===== src/rtl/iobus_periph_hub.sv =====
// OTTER IOBUS peripheral hub: synchronised inputs with sticky edge flags and
// maskable interrupt, LED/seven-segment registers, prescaled cycle counter.
module iobus_periph_hub #(
  parameter int unsigned IN_W      = 16,
  parameter int unsigned OUT_W     = 16,
  parameter int unsigned CNT_W     = 64,
  parameter int unsigned PRESCALE  = 1,
  parameter logic [31:0] IN_AD     = 32'h11000000,
  parameter logic [31:0] EDGE_AD   = 32'h11000004,
  parameter logic [31:0] MASK_AD   = 32'h11000008,
  parameter logic [31:0] LEDS_AD   = 32'h1107ffff,
  parameter logic [31:0] SSEG_AD   = 32'h110C0000,
  parameter logic [31:0] CNTLO_AD  = 32'h11400000,
  parameter logic [31:0] CNTHI_AD  = 32'h11400004,
  parameter logic [31:0] CNTCTL_AD = 32'h11400008,
  // Counter value loaded by reset; nonzero only to start bring-up near a wrap.
  parameter logic [CNT_W-1:0] CNT_RST = '0
) (
  input  logic              CLK,
  input  logic              RESET,
  input  logic [31:0]       IOBUS_ADDR,
  input  logic [31:0]       IOBUS_OUT,
  input  logic              IOBUS_WR,
  input  logic              IOBUS_RD,
  output logic [31:0]       IOBUS_IN,
  input  logic [IN_W-1:0]   SWITCHES,
  output logic [OUT_W-1:0]  LEDS,
  output logic [15:0]       SSEG,
  output logic              INTR
);

  localparam logic [15:0]      PRESC_TC = 16'(PRESCALE - 1);
  localparam logic [CNT_W-1:0] CNT_ONE  = CNT_W'(1);

  logic [IN_W-1:0]   sync1_q, sync1_d, sync2_q, sync2_d, prev_q, prev_d;
  logic [IN_W-1:0]   edge_q, edge_d, mask_q, mask_d;
  logic [OUT_W-1:0]  leds_q, leds_d;
  logic [15:0]       sseg_q, sseg_d;
  logic              intr_q, intr_d;
  logic              en_q, en_d;
  logic [CNT_W-1:0]  cnt_q, cnt_d;
  logic [15:0]       presc_q, presc_d;
  logic [CNT_W-33:0] snap_q, snap_d;

  logic wr_edge, wr_mask, wr_leds, wr_sseg, wr_ctl, rd_lo;
  logic unused_bits;

  assign unused_bits = ^IOBUS_OUT;

  always_comb begin
    wr_edge = IOBUS_WR && (IOBUS_ADDR == EDGE_AD);
    wr_mask = IOBUS_WR && (IOBUS_ADDR == MASK_AD);
    wr_leds = IOBUS_WR && (IOBUS_ADDR == LEDS_AD);
    wr_sseg = IOBUS_WR && (IOBUS_ADDR == SSEG_AD);
    wr_ctl  = IOBUS_WR && (IOBUS_ADDR == CNTCTL_AD);
    rd_lo   = IOBUS_RD && (IOBUS_ADDR == CNTLO_AD);
  end

  always_comb begin
    sync1_d = SWITCHES;
    sync2_d = sync1_q;
    prev_d  = sync2_q;
    // Clear first, then OR in new edges so a coincident set survives.
    edge_d  = edge_q;
    if (wr_edge) edge_d = edge_d & ~IOBUS_OUT[IN_W-1:0];
    edge_d  = edge_d | (sync2_q & ~prev_q);
    mask_d  = wr_mask ? IOBUS_OUT[IN_W-1:0]  : mask_q;
    leds_d  = wr_leds ? IOBUS_OUT[OUT_W-1:0] : leds_q;
    sseg_d  = wr_sseg ? IOBUS_OUT[15:0]      : sseg_q;
    intr_d  = |(edge_q & mask_q);
    en_d    = wr_ctl ? IOBUS_OUT[0] : en_q;
    cnt_d   = cnt_q;
    presc_d = presc_q;
    if (wr_ctl && IOBUS_OUT[1]) begin
      cnt_d   = '0;
      presc_d = '0;
    end else if (en_q) begin
      if (presc_q == PRESC_TC) begin
        presc_d = '0;
        cnt_d   = cnt_q + CNT_ONE;
      end else begin
        presc_d = presc_q + 16'd1;
      end
    end
    snap_d  = rd_lo ? cnt_q[CNT_W-1:32] : snap_q;
  end

  always_ff @(posedge CLK or posedge RESET) begin
    if (RESET) begin
      sync1_q <= '0;
      sync2_q <= '0;
      prev_q  <= '0;
      edge_q  <= '0;
      mask_q  <= '0;
      leds_q  <= '0;
      sseg_q  <= '0;
      intr_q  <= 1'b0;
      en_q    <= 1'b1;
      cnt_q   <= CNT_RST;
      presc_q <= '0;
      snap_q  <= '0;
    end else begin
      sync1_q <= sync1_d;
      sync2_q <= sync2_d;
      prev_q  <= prev_d;
      edge_q  <= edge_d;
      mask_q  <= mask_d;
      leds_q  <= leds_d;
      sseg_q  <= sseg_d;
      intr_q  <= intr_d;
      en_q    <= en_d;
      cnt_q   <= cnt_d;
      presc_q <= presc_d;
      snap_q  <= snap_d;
    end
  end

  always_comb begin
    IOBUS_IN = '0;
    case (IOBUS_ADDR)
      IN_AD:     IOBUS_IN = 32'(sync2_q);
      EDGE_AD:   IOBUS_IN = 32'(edge_q);
      MASK_AD:   IOBUS_IN = 32'(mask_q);
      LEDS_AD:   IOBUS_IN = 32'(leds_q);
      SSEG_AD:   IOBUS_IN = 32'(sseg_q);
      CNTLO_AD:  IOBUS_IN = cnt_q[31:0];
      CNTHI_AD:  IOBUS_IN = 32'(snap_q);
      CNTCTL_AD: IOBUS_IN = {31'd0, en_q};
      default:   IOBUS_IN = '0;
    endcase
  end

  assign LEDS = leds_q;
  assign SSEG = sseg_q;
  assign INTR = intr_q;

endmodule


===== config.mk =====
export PLATFORM = asap7
export DESIGN_NAME = iobus_periph_hub
export DESIGN_NICKNAME = d
export VERILOG_FILES = /design/src/rtl/iobus_periph_hub.sv
export SDC_FILE = /design/constraint.sdc
export NUM_CORES = 1
export LEC_CHECK = 0
export ABC_AREA = 1
export ABC_CLOCK_PERIOD_IN_PS = 4730
export BUFFER_PORTS_ARGS = -buffer_cell BUFx3_ASAP7_75t_R
export CORE_MARGIN = 1
export CORE_UTILIZATION = 40
export CORNER = WC
export DETAILED_ROUTE_END_ITERATION = 7
export PLACE_DENSITY_LB_ADDON = 0.08
export SYNTH_ARGS = -nofsm -noshare
export SYNTH_HDL_FRONTEND = slang
export SYNTH_SLANG_ARGS = --single-unit

===== constraint.sdc =====
# times in ps, capacitances in fF
create_clock -name CLK -period 4730 [get_ports CLK]
set_input_delay 1182.5 -clock CLK [delete_from_list [all_inputs] [get_ports CLK]]
set_output_delay 1182.5 -clock CLK [all_outputs]
set_load 0.5 [all_outputs]

==> results by group, run 1 <==
CTS
  – Clk sinks: 226
  – Root Buffer: BUFx8
  – CTS Buf Count: 16
  – H-tree depth: 1
  – Post-CTS Hold Fix Bufs: 0
  – # Post-CTS Setup Buffers: 0
  – Clock latency on the worst-skew pair: 123 ps
  – Clk slew on worst S/H paths: 22 ps
  – CTS tree: built
  – CTS Buffer Depth: 3
  – PostCTS Resize Cnt: 0

Drt
  – Routed WL per cell: 2.475 µm
  – Vias: 14100
  – Pre-antenna DRT Iters: 3
  – DRT antenna net count: 0
  – DRC errors left: 0
  – Routed vias/inst: 7.138
  – DRT Wirelength: 4889 µm
  – Initial DRC count: 252

Synth
  – Register area share after synthesis: 42.13%
  – Synth area leader: DFFASRHQNx1
  – Unique cell type count in the Yosys netlist: 32
  – Post-synthesis compound-gate area fraction: 18.96%
  – Simple-gate share of the synthesized area: 28.42%
  – Flops & latches, synth: 226
  – Synthesized instance count: 1473
  – Yosys top cell area share: 42.13%
  – Largest family of logic cells by synthesized area: simple AND/OR/NAND/NOR gates
  – Ys async rst share: 100.0%
  – Xor-xnor portion of the synthesized cell area: 3.786%
  – Top FF cell, synth: DFFASRHQNx1
  – Adder-Cell Fraction of Synth Area: 0%
  – Top cells by area, synth: DFFASRHQNx1 (42%), NOR2x1 (13%), OAI21x1 (8.4%)
  – YS warnings: 1
  – Syn Std Cell Area: 203.3 µm²
  – Syn avg cell area: 0.1380 µm²

STA
  – Final hold vios: 0
  – Setup violators final: 0
  – Setup TNS Final: 0 ps
  – Final worst slack: 1748 ps
  – FMAX: 0.3354 GHz
  – Unrepaired setup endpoints after global routing: no
  – Min Hold Slack: 62.84 ps
  – Tightest Pin Transition: 263.2 ps
  – Clk_skew: 11.59 ps
  – Crit share post-route: 63.04%
  – Count of pins over their slew limit: 0
  – Fin crit period: 2982 ps
  – Slew headroom: 17.75%

Job
  – Max Cap Violations: 0

Floorplanning
  – Total Die Area: 602.5 µm²
  – Core area: 504.6 µm²
  – FP Rows: 83
  – Io pins: 149
  – Die W: 24.55 µm
  – DIE HEIGHT: 24.55 µm
  – Initial Utilization: 40.29%

Final layout
  – Most flop-heavy register: cnt_q
  – FILL cells: 2667
  – Antenna diodes: 0
  – Fraction of layout cells with a size suffix above 1: 14.98%
  – Largest registers: cnt_q x64, snap_q x32
  – Final #Nets: 1885
  – Synth-to-layout area growth: 13.85%
  – Post-Layout Cell Count: 1975
  – Largest register FFs: 64

Hold path
  – Hold Crit Class: flop to flop
  – Min-delay src: sync1_q[2]
  – Hold endpoint: prev_d[2]
  – Worst hold stages: 1

Setup path
  – Critical Path RT: 3548 ps
  – Crit. End Element: output pin
  – CP arrival: 1799 ps
  – Reg2Reg Launch Point: en_q
  – Kind of critical path: input pin to output pin
  – Startpoint types: input pin
  – R2R depth: 6
  – FF-to-FF End: cnt_q[57]
  – R2R setup slack: 4109 ps
  – Critical path fanouts, max: 25

Pwr
  – Sw power: 19.88 µW
  – Power per cell area: 325.6 nW/µm²
  – Power, Total: 75.39 µW
  – Gate power share: 8.0%
  – Seq pwr share: 43.9%
  – Internal Power: 53.00 µW
  – Switch share: 26.38%
  – Worst IR Drop VDD: 0.0002154 V
  – Clock network fraction of design power: 48.0%
  – Leakage power: 2504 nW

Place
  – Minimum setup slack after placement: 1745 ps
  – HPWL after DPL: 3604 µm
  – PortBufs: 132
  – Placer congestion estimate: 0.5695
  – DP Cell Count: 1949

Global route
  – Tot GR Track Use: 9.586%
  – Total grt overflow: 0
  – Vias in the first global route: 12790
  – First-pass GRT wire length: 7364 µm
  – Largest net degree at the start of global routing: 75

Status
  – Outcome: finished, final reports clean
synthesized netlist by cell type (15+ instances only):
master,number
NOR2x1,292
INVx1,178
AND3x1,30
AND4x1,23
OAI21x1,147
NAND3x1,18
NOR3x1,15
BUFx2,29
AOI21x1,16
XOR2x2,47
OAI22x1,56
NAND2x1,179
AO21x1,110
BUFx3,27
AND2x2,24
DFFASRHQNx1,226
worst max-delay path, stage by stage:
cell and delay (ps):
BUFx3 24, NOR2x1 19, NAND2x1 16, NOR2x1 41
AND3x1 48, BUFx2 86, NAND2x1 91, BUFx2 127
OAI22x1 65, NOR2x1 31, NAND2x1 25, BUFx3 28
stage by stage:
step                      util, %  instance area [µm²]
after floorplan                 -                213.2
after global placement      44.69                225.5
after detailed placement    44.69                225.5
after CTS                   45.88                231.5
after global routing        45.88                231.5
final                       45.88                231.5
cells in the final DEF, fill, tap and decap left out, drive strengths merged, types with 5 or more instances in the layout:
cell and count:
NOR2 298, DFFASRHQN 226, TIEHI 226, NAND2 187, INV 187, BUF 169, OAI21 147, AO21 110
OAI22 56, XOR2 47, AND3 31, AND2 24, AND4 23, NAND3 19, AOI21 16, NOR3 16
AOI211 10, OR3 7, OR4 5
worst max path at each step:
stage                               from            to  slack [ps]
after floorplan           IOBUS_ADDR[24]  IOBUS_IN[13]        2041
after global placement    IOBUS_ADDR[12]  IOBUS_IN[14]        1750
after detailed placement  IOBUS_ADDR[12]  IOBUS_IN[14]        1745
after CTS                 IOBUS_ADDR[12]  IOBUS_IN[14]        1745
after global routing      IOBUS_ADDR[12]  IOBUS_IN[14]        1722
final                     IOBUS_ADDR[12]  IOBUS_IN[14]        1748
power by group through the flow:
stage / Sequential [mW] / Clock (mW) / Combinational [mW]
final: 0.0331 / 0.0362 / 0.00607
after global routing: 0.0331 / 0.0382 / 0.00639
after CTS: 0.0331 / 0.0369 / 0.00607
after detailed placement: 0.0338 / 0 / 0.00606
after global placement: 0.0338 / 0 / 0.00603
after floorplan: 0.0342 / 0 / 0.00419
area by class of cell:
type                    count  area [µm²]  share of cell area (%)
multi-input cells        1001       104.0                   44.94
flip-flops and latches    226       85.67                   37.01
repair buffers            148       12.99                   5.612
tie cells                 226       9.885                   4.270
inverters                 182       8.063                   3.483
clock buffers              21       5.540                   2.393
well taps                 166       4.841                   2.091
clock inverters             5      0.4666                  0.2015
per-layer routing:
metal	wire length (µm)	up-vias	part of all wire [%]	track usage, %
M4	299	113	6.1	1.411
M6	0	0	0	0
M7	0	-	0	0
M3	2441	654	50	19.77
M5	142	0	2.9	2.062
M2	2006	8187	41	23.48
M1	-	5144	-	-
cell families (layout without fill, tap and decap cells):
kind of cell | count (synthesis) | count (layout)
other cells | 1 | 226
buf+inv | 245 | 356
flops | 226 | 226
compound gates | 339 | 339
xor+xnor | 48 | 48
simple gates | 614 | 614
(Power assumes the default switching activity.)
==> run 2, diff against run 1 <==
--- a/config.mk
+++ b/config.mk
@@ -6,7 +6,7 @@
 export NUM_CORES = 1
 export LEC_CHECK = 0
 export ABC_AREA = 1
-export ABC_CLOCK_PERIOD_IN_PS = 4730
+export ABC_CLOCK_PERIOD_IN_PS = 2530
 export BUFFER_PORTS_ARGS = -buffer_cell BUFx3_ASAP7_75t_R
 export CORE_MARGIN = 1
 export CORE_UTILIZATION = 40
==> constraint.sdc (replaced) <==
# times in ps, capacitances in fF
create_clock -name CLK -period 2530 [get_ports CLK]
set_input_delay 632.5 -clock CLK [delete_from_list [all_inputs] [get_ports CLK]]
set_output_delay 632.5 -clock CLK [all_outputs]
set_load 0.5 [all_outputs]
==> results by group, run 2 (synthesis results as in run 1) <==
Floorplanning
  – Core area: 504.6 µm²
  – Initial Utilization: 40.29%
  – DIE HEIGHT: 24.55 µm
  – Die W: 24.55 µm
  – Total Die Area: 602.5 µm²
  – Io pins: 149
  – FP Rows: 83

CTS
  – Clock latency on the worst-skew pair: 121 ps
  – Post-CTS Hold Fix Bufs: 0
  – CTS tree: built
  – H-tree depth: 1
  – PostCTS Resize Cnt: 0
  – CTS Buf Count: 16
  – CTS Buffer Depth: 3
  – Clk slew on worst S/H paths: 21 ps
  – Root Buffer: BUFx8
  – # Post-CTS Setup Buffers: 0
  – Clk sinks: 226

Setup path
  – CP arrival: 1172 ps
  – Kind of critical path: input pin to output pin
  – Worst path max stage delay: 139 ps
  – Crit-path leading delay family: simple AND/OR/NAND/NOR gates
  – Slowest CP cell: NAND2x1
  – Crit. End Element: output pin
  – Worst-path cell chain: BUFx3, NOR2x1, NAND3x1, INVx1, AND3x1, NAND2x1, OAI22x1, NOR2x1, NAND2x1, BUFx3
  – Critical path fanouts, max: 18
  – R2R depth: 4
  – Critical Path RT: 1898 ps
  – R2R setup slack: 1954 ps
  – Startpoint types: input pin
  – WP buf/inv: 3
  – FF-to-FF End: cnt_q[63]
  – Reg2Reg Launch Point: en_q

Final layout
  – Final Cell Area: 231.8 µm²
  – FILL cells: 2752
  – Most frequent cells in the layout: NOR2x1 (292), DFFASRHQNx1 (226), TIEHIx1 (226)
  – Commonest non-fill, non-tap cell in the layout: NOR2x1
  – Fraction of layout cells with a size suffix above 1: 14.89%
  – Largest registers: cnt_q x64, snap_q x32
  – Antenna diodes: 0
  – Largest register FFs: 64
  – Most flop-heavy register: cnt_q
  – Final #Nets: 1883
  – Final Util: 45.94%
  – Synth-to-layout area growth: 14.01%

Place
  – Area post-placement: 225.4 µm²
  – Placer congestion estimate: 0.5623
  – HPWL after DPL: 3602 µm
  – PortBufs: 132

STA
  – Slew headroom: 11.71%
  – Crit share post-route: 71.33%
  – Count of pins over their slew limit: 0
  – Fin crit period: 1805 ps
  – Clk_skew: 10.90 ps
  – Setup TNS Final: 0 ps
  – FMAX: 0.5541 GHz
  – Unrepaired setup endpoints after global routing: no
  – Setup violators final: 0
  – Tightest Pin Transition: 282.5 ps
  – Final hold vios: 0

Global route
  – Total grt overflow: 0
  – First-pass GRT wire length: 7388 µm
  – Tot GR Track Use: 9.623%
  – Largest net degree at the start of global routing: 70
  – Vias in the first global route: 12760

Drt
  – Routed vias/inst: 7.078
  – Initial DRC count: 287
  – Vias: 13960
  – DRT antenna net count: 0
  – Pre-antenna DRT Iters: 4
  – Routed WL per cell: 2.460 µm
  – DRC errors left: 0
  – DRT Wirelength: 4853 µm

Hold path
  – Hold endpoint: prev_d[0]
  – Hold Crit Class: flop to flop
  – Min-delay src: sync1_q[0]
  – Worst hold stages: 1

Job
  – Max Cap Violations: 0

Status
  – Outcome: finished, final reports clean

Pwr
  – Leakage power: 2511 nW
  – Power per cell area: 614.8 nW/µm²
  – Worst IR Drop VDD: 0.0003467 V
-- run 2: changes by cell type in the layout (fill, tap and decap cells not counted), sizes merged --
cell,delta
BUF,+2
INV,-4
-- run 2: final cells by class --
type,count,area (µm²),share of cell area [%]
Clock buffer,25,6.371,2.748
Multi-Input combinational cell,1001,104.0,44.88
Tie cell,226,9.885,4.264
Tap cell,166,4.841,2.088
Sequential cell,226,85.67,36.96
Timing Repair Buffer,146,12.86,5.547
Clock inverter,1,0.08748,0.03774
Inverter,182,8.063,3.478
-- run 2: metal layers --
metal / routed length, µm / global-route usage [%]
M2: 2033 / 23.75
M3: 2397 / 19.57
M4: 265 / 1.380
M5: 156 / 2.268
M6: 0 / 0
M7: 0 / 0
-- run 2: how the worst max path moves through the flow --
| stage | startpoint | endpoint | slack [ps] | cells past startpoint |
|---|---|---|---|---|
| floorplan | RESET | en_q | 527 | 1 |
| global placement | IOBUS_ADDR[20] | IOBUS_IN[13] | 726 | 10 |
| detailed placement | IOBUS_ADDR[20] | IOBUS_IN[13] | 720 | 10 |
| CTS | IOBUS_ADDR[20] | IOBUS_IN[13] | 720 | 10 |
| global route | IOBUS_ADDR[11] | IOBUS_IN[13] | 700 | 12 |
| finish | IOBUS_ADDR[20] | IOBUS_IN[13] | 725 | 10 |
-- run 2: report_power, final --
part / internal, mW / total, mW / switching [mW]
logic: 0.00218 / 0.00973 / 0.00573
registers: 0.0605 / 0.0615 / 0.000435
clock network: 0.0409 / 0.0713 / 0.0303
-- run 2: stage by stage --
stage	std cells	setup WS (ps)	power (mW)	hold WS [ps]
6_report	1973	725.3	0.1425	63.03
5_1_grt	1973	700.0	0.1467	67.15
4_1_cts	1973	719.8	0.1436	65.92
3_5_place_dp	1947	719.7	0.07244	68.21
3_3_place_gp	1947	725.6	0.07241	68.03
2_1_floorplan	1698	527.3	0.06991	67.23
-- run 2: worst reg2reg max path: stages, from the launching register on --
cell         delay, ps
DFFASRHQNx1        144
INVx1               91
NAND3x2            124
BUFx2              147
OAI21x1             51
==> run 3, diff against run 2 <==
--- a/config.mk
+++ b/config.mk
@@ -5,8 +5,8 @@
 export SDC_FILE = /design/constraint.sdc
 export NUM_CORES = 1
 export LEC_CHECK = 0
-export ABC_AREA = 1
-export ABC_CLOCK_PERIOD_IN_PS = 2530
+export ABC_AREA = 0
+export ABC_CLOCK_PERIOD_IN_PS = 1542
 export BUFFER_PORTS_ARGS = -buffer_cell BUFx3_ASAP7_75t_R
 export CORE_MARGIN = 1
 export CORE_UTILIZATION = 40
==> constraint.sdc (replaced) <==
# times in ps, capacitances in fF
create_clock -name CLK -period 1542 [get_ports CLK]
set_input_delay 385.5 -clock CLK [delete_from_list [all_inputs] [get_ports CLK]]
set_output_delay 385.5 -clock CLK [all_outputs]
set_load 0.5 [all_outputs]
==> results by group, run 3 <==
Status
  – Outcome: finished, final reports clean

Setup path
  – Critical path fanouts, max: 18
  – Critical Path RT: 1157 ps
  – Kind of critical path: input pin to output pin
  – Crit. End Element: output pin
  – Setup crit start: IOBUS_ADDR[4]
  – CP arrival: 926 ps
  – Startpoint types: input pin
  – Reg2Reg Launch Point: presc_q[0]

Global route
  – M2 Usage GRT: 24.45%
  – First-pass GRT wire length: 6362 µm
  – Tot GR Track Use: 9.563%
  – GR Util M3: 18.39%
  – M4 usage: 2.000%
  – Total grt overflow: 0
  – Largest net degree at the start of global routing: 92
  – GR peak layer: M2
  – Vias in the first global route: 10830

Synth
  – Flops & latches, synth: 226
  – Top FF cell, synth: DFFASRHQNx1
  – Ys async rst share: 100.0%
  – Yosys top cell area share: 49.45%
  – Syn Std Cell Area: 173.2 µm²
  – Synth area leader: DFFASRHQNx1
  – Syn avg cell area: 0.1597 µm²
  – Synthesized instance count: 1085
  – Top cells by area, synth: DFFASRHQNx1 (49%), OR4x1 (3.9%), OA21x2 (3.9%)
  – Unique cell type count in the Yosys netlist: 38
  – Most numerous cell in the Yosys netlist: DFFASRHQNx1
  – Register area share after synthesis: 49.45%
  – YS warnings: 1
  – Synth top cells by count: DFFASRHQNx1 (226), INVx1 (88), AND2x2 (69)

Final layout
  – Fraction of layout cells with a size suffix above 1: 33.77%
  – Final #Nets: 1511
  – Antenna diodes: 0
  – Post-Layout Cell Count: 1600
  – Synth-to-layout area growth: 17.20%
  – Most frequent cells in the layout: DFFASRHQNx1 (226), TIEHIx1 (226), BUFx3 (132)
  – Largest registers: cnt_q x64, snap_q x32
  – Largest register FFs: 64
  – Most flop-heavy register: cnt_q

Drt
  – Routed vias/inst: 7.581
  – Pre-antenna DRT Iters: 4
  – DRT antenna net count: 0
  – DRC errors left: 0
  – Initial DRC count: 308
  – Routed WL per cell: 2.633 µm
  – Vias: 12130
  – DRT Wirelength: 4212 µm

STA
  – Tightest Pin Transition: 281.4 ps
  – FMAX: 0.7626 GHz
  – Setup TNS Final: 0 ps
  – Final hold vios: 0
  – Setup violators final: 0
  – Fin crit period: 1311 ps
  – Slew headroom: 12.06%
  – Unrepaired setup endpoints after global routing: no
  – Count of pins over their slew limit: 0
  – Crit share post-route: 85.04%
  – Clk_skew: 11.85 ps

CTS
  – PostCTS Resize Cnt: 0
  – Clock latency on the worst-skew pair: 150 ps
  – Post-CTS Hold Fix Bufs: 0
  – CTS Buf Count: 30
  – # Post-CTS Setup Buffers: 0
  – CTS tree: built
  – Root Buffer: BUFx4
  – H-tree depth: 1
  – Clk slew on worst S/H paths: 23 ps
  – CTS Buffer Depth: 3
  – Clk sinks: 226

Floorplanning
  – Io pins: 149
  – FP Rows: 76
  – Die W: 22.81 µm
  – Initial Utilization: 40.71%
  – DIE HEIGHT: 22.81 µm
  – Total Die Area: 520.3 µm²
  – Core area: 425.5 µm²

Pwr
  – Gate power share: 6.1%
  – Worst IR Drop VDD: 0.0006308 V
  – Power per cell area: 1215 nW/µm²
  – Leakage power: 2376 nW
  – Power, Total: 246.7 µW
  – Sw power: 59.42 µW
  – Switch share: 24.08%
  – Clock network fraction of design power: 51.9%
  – Internal Power: 184.9 µW
  – Seq pwr share: 42.0%

Place
  – PortBufs: 132
  – HPWL after DPL: 3016 µm
  – DP Cell Count: 1547
  – Placer congestion estimate: 0.5729

Job
  – Max Cap Violations: 0

Hold path
  – Min-delay src: sync1_q[8]
  – Hold Crit Class: flop to flop
run 3: cell count changes in the layout (fill, tap and decap cells not counted), moves of 29 or more:
cell and change:
AND2x2 +45, AND2x4 +31, AO21x1 -82, AOI21x1 +30, BUFx8 +29, INVx1 -90, NAND2x1 -114, NOR2x1 -262
OA21x2 +66, OAI21x1 -131, OAI22x1 -29, OR3x1 +53, OR4x1 +62
run 3: final cells by class:
cell class              instances  area, µm²
repair buffers                145      12.61
tie cells                     226      9.885
clock buffers                  52      8.179
inverters                      88      3.922
flip-flops and latches        226      85.67
well taps                     152      4.432
clock inverters                 1     0.1021
multi-input cells             710      78.24
fillers                      2294      222.5
run 3: power groups by stage:
stage | Clock, mW | Combinational (mW) | Sequential, mW
2_1_floorplan | 0 | 0.00955 | 0.106
3_3_place_gp | 0 | 0.0150 | 0.106
3_5_place_dp | 0 | 0.0150 | 0.106
4_1_cts | 0.130 | 0.0150 | 0.104
5_1_grt | 0.136 | 0.0161 | 0.104
6_report | 0.128 | 0.0151 | 0.104
run 3: routing by layer:
metal,wire [µm],vias to the layer above
M3,1994,690
M5,150,0
M6,0,0
M7,0,-
M4,313,154
M1,-,4252
M2,1754,7034
run 3: per-stage QoR:
step | hold slack, ps | instance area, µm² | utilization, % | worst slack (ps)
2_1_floorplan | 67.23 | 183.1 | - | 389.3
3_3_place_gp | 67.51 | 194.8 | 45.77 | 235.9
3_5_place_dp | 67.87 | 194.8 | 45.77 | 233.3
4_1_cts | 63.60 | 203.0 | 47.72 | 232.7
5_1_grt | 65.38 | 203.0 | 47.72 | 221.4
6_report | 62.01 | 203.0 | 47.72 | 230.7
run 3: kinds of logic (layout without fill, tap and decap cells):
group / Yosys count / count (layout) / share of synthesized area, %
compound gates: 231 / 231 / 15.76
xor+xnor: 60 / 60 / 5.555
buf+inv: 148 / 286 / 5.361
flops: 226 / 226 / 49.45
other cells: 1 / 226 / 0.02525
simple gates: 419 / 419 / 23.84
run 3: critical path: stages:
cell,delay (ps)
BUFx3,23
OR4x1,71
OR4x1,61
BUFx2,57
OR5x1,119
BUFx2,102
OAI22x1,48
BUFx3,38
run 3: worst paths after layout:
kind,cells after the start,slack (ps),to
max in group asynchronous,3,979,en_q
max reg2reg,7,877,cnt_q[22]
min,1,62,prev_d[8]
max,8,231,IOBUS_IN[30]
min in group asynchronous,2,270,cnt_q[25]
min reg2reg,1,62,prev_d[8]
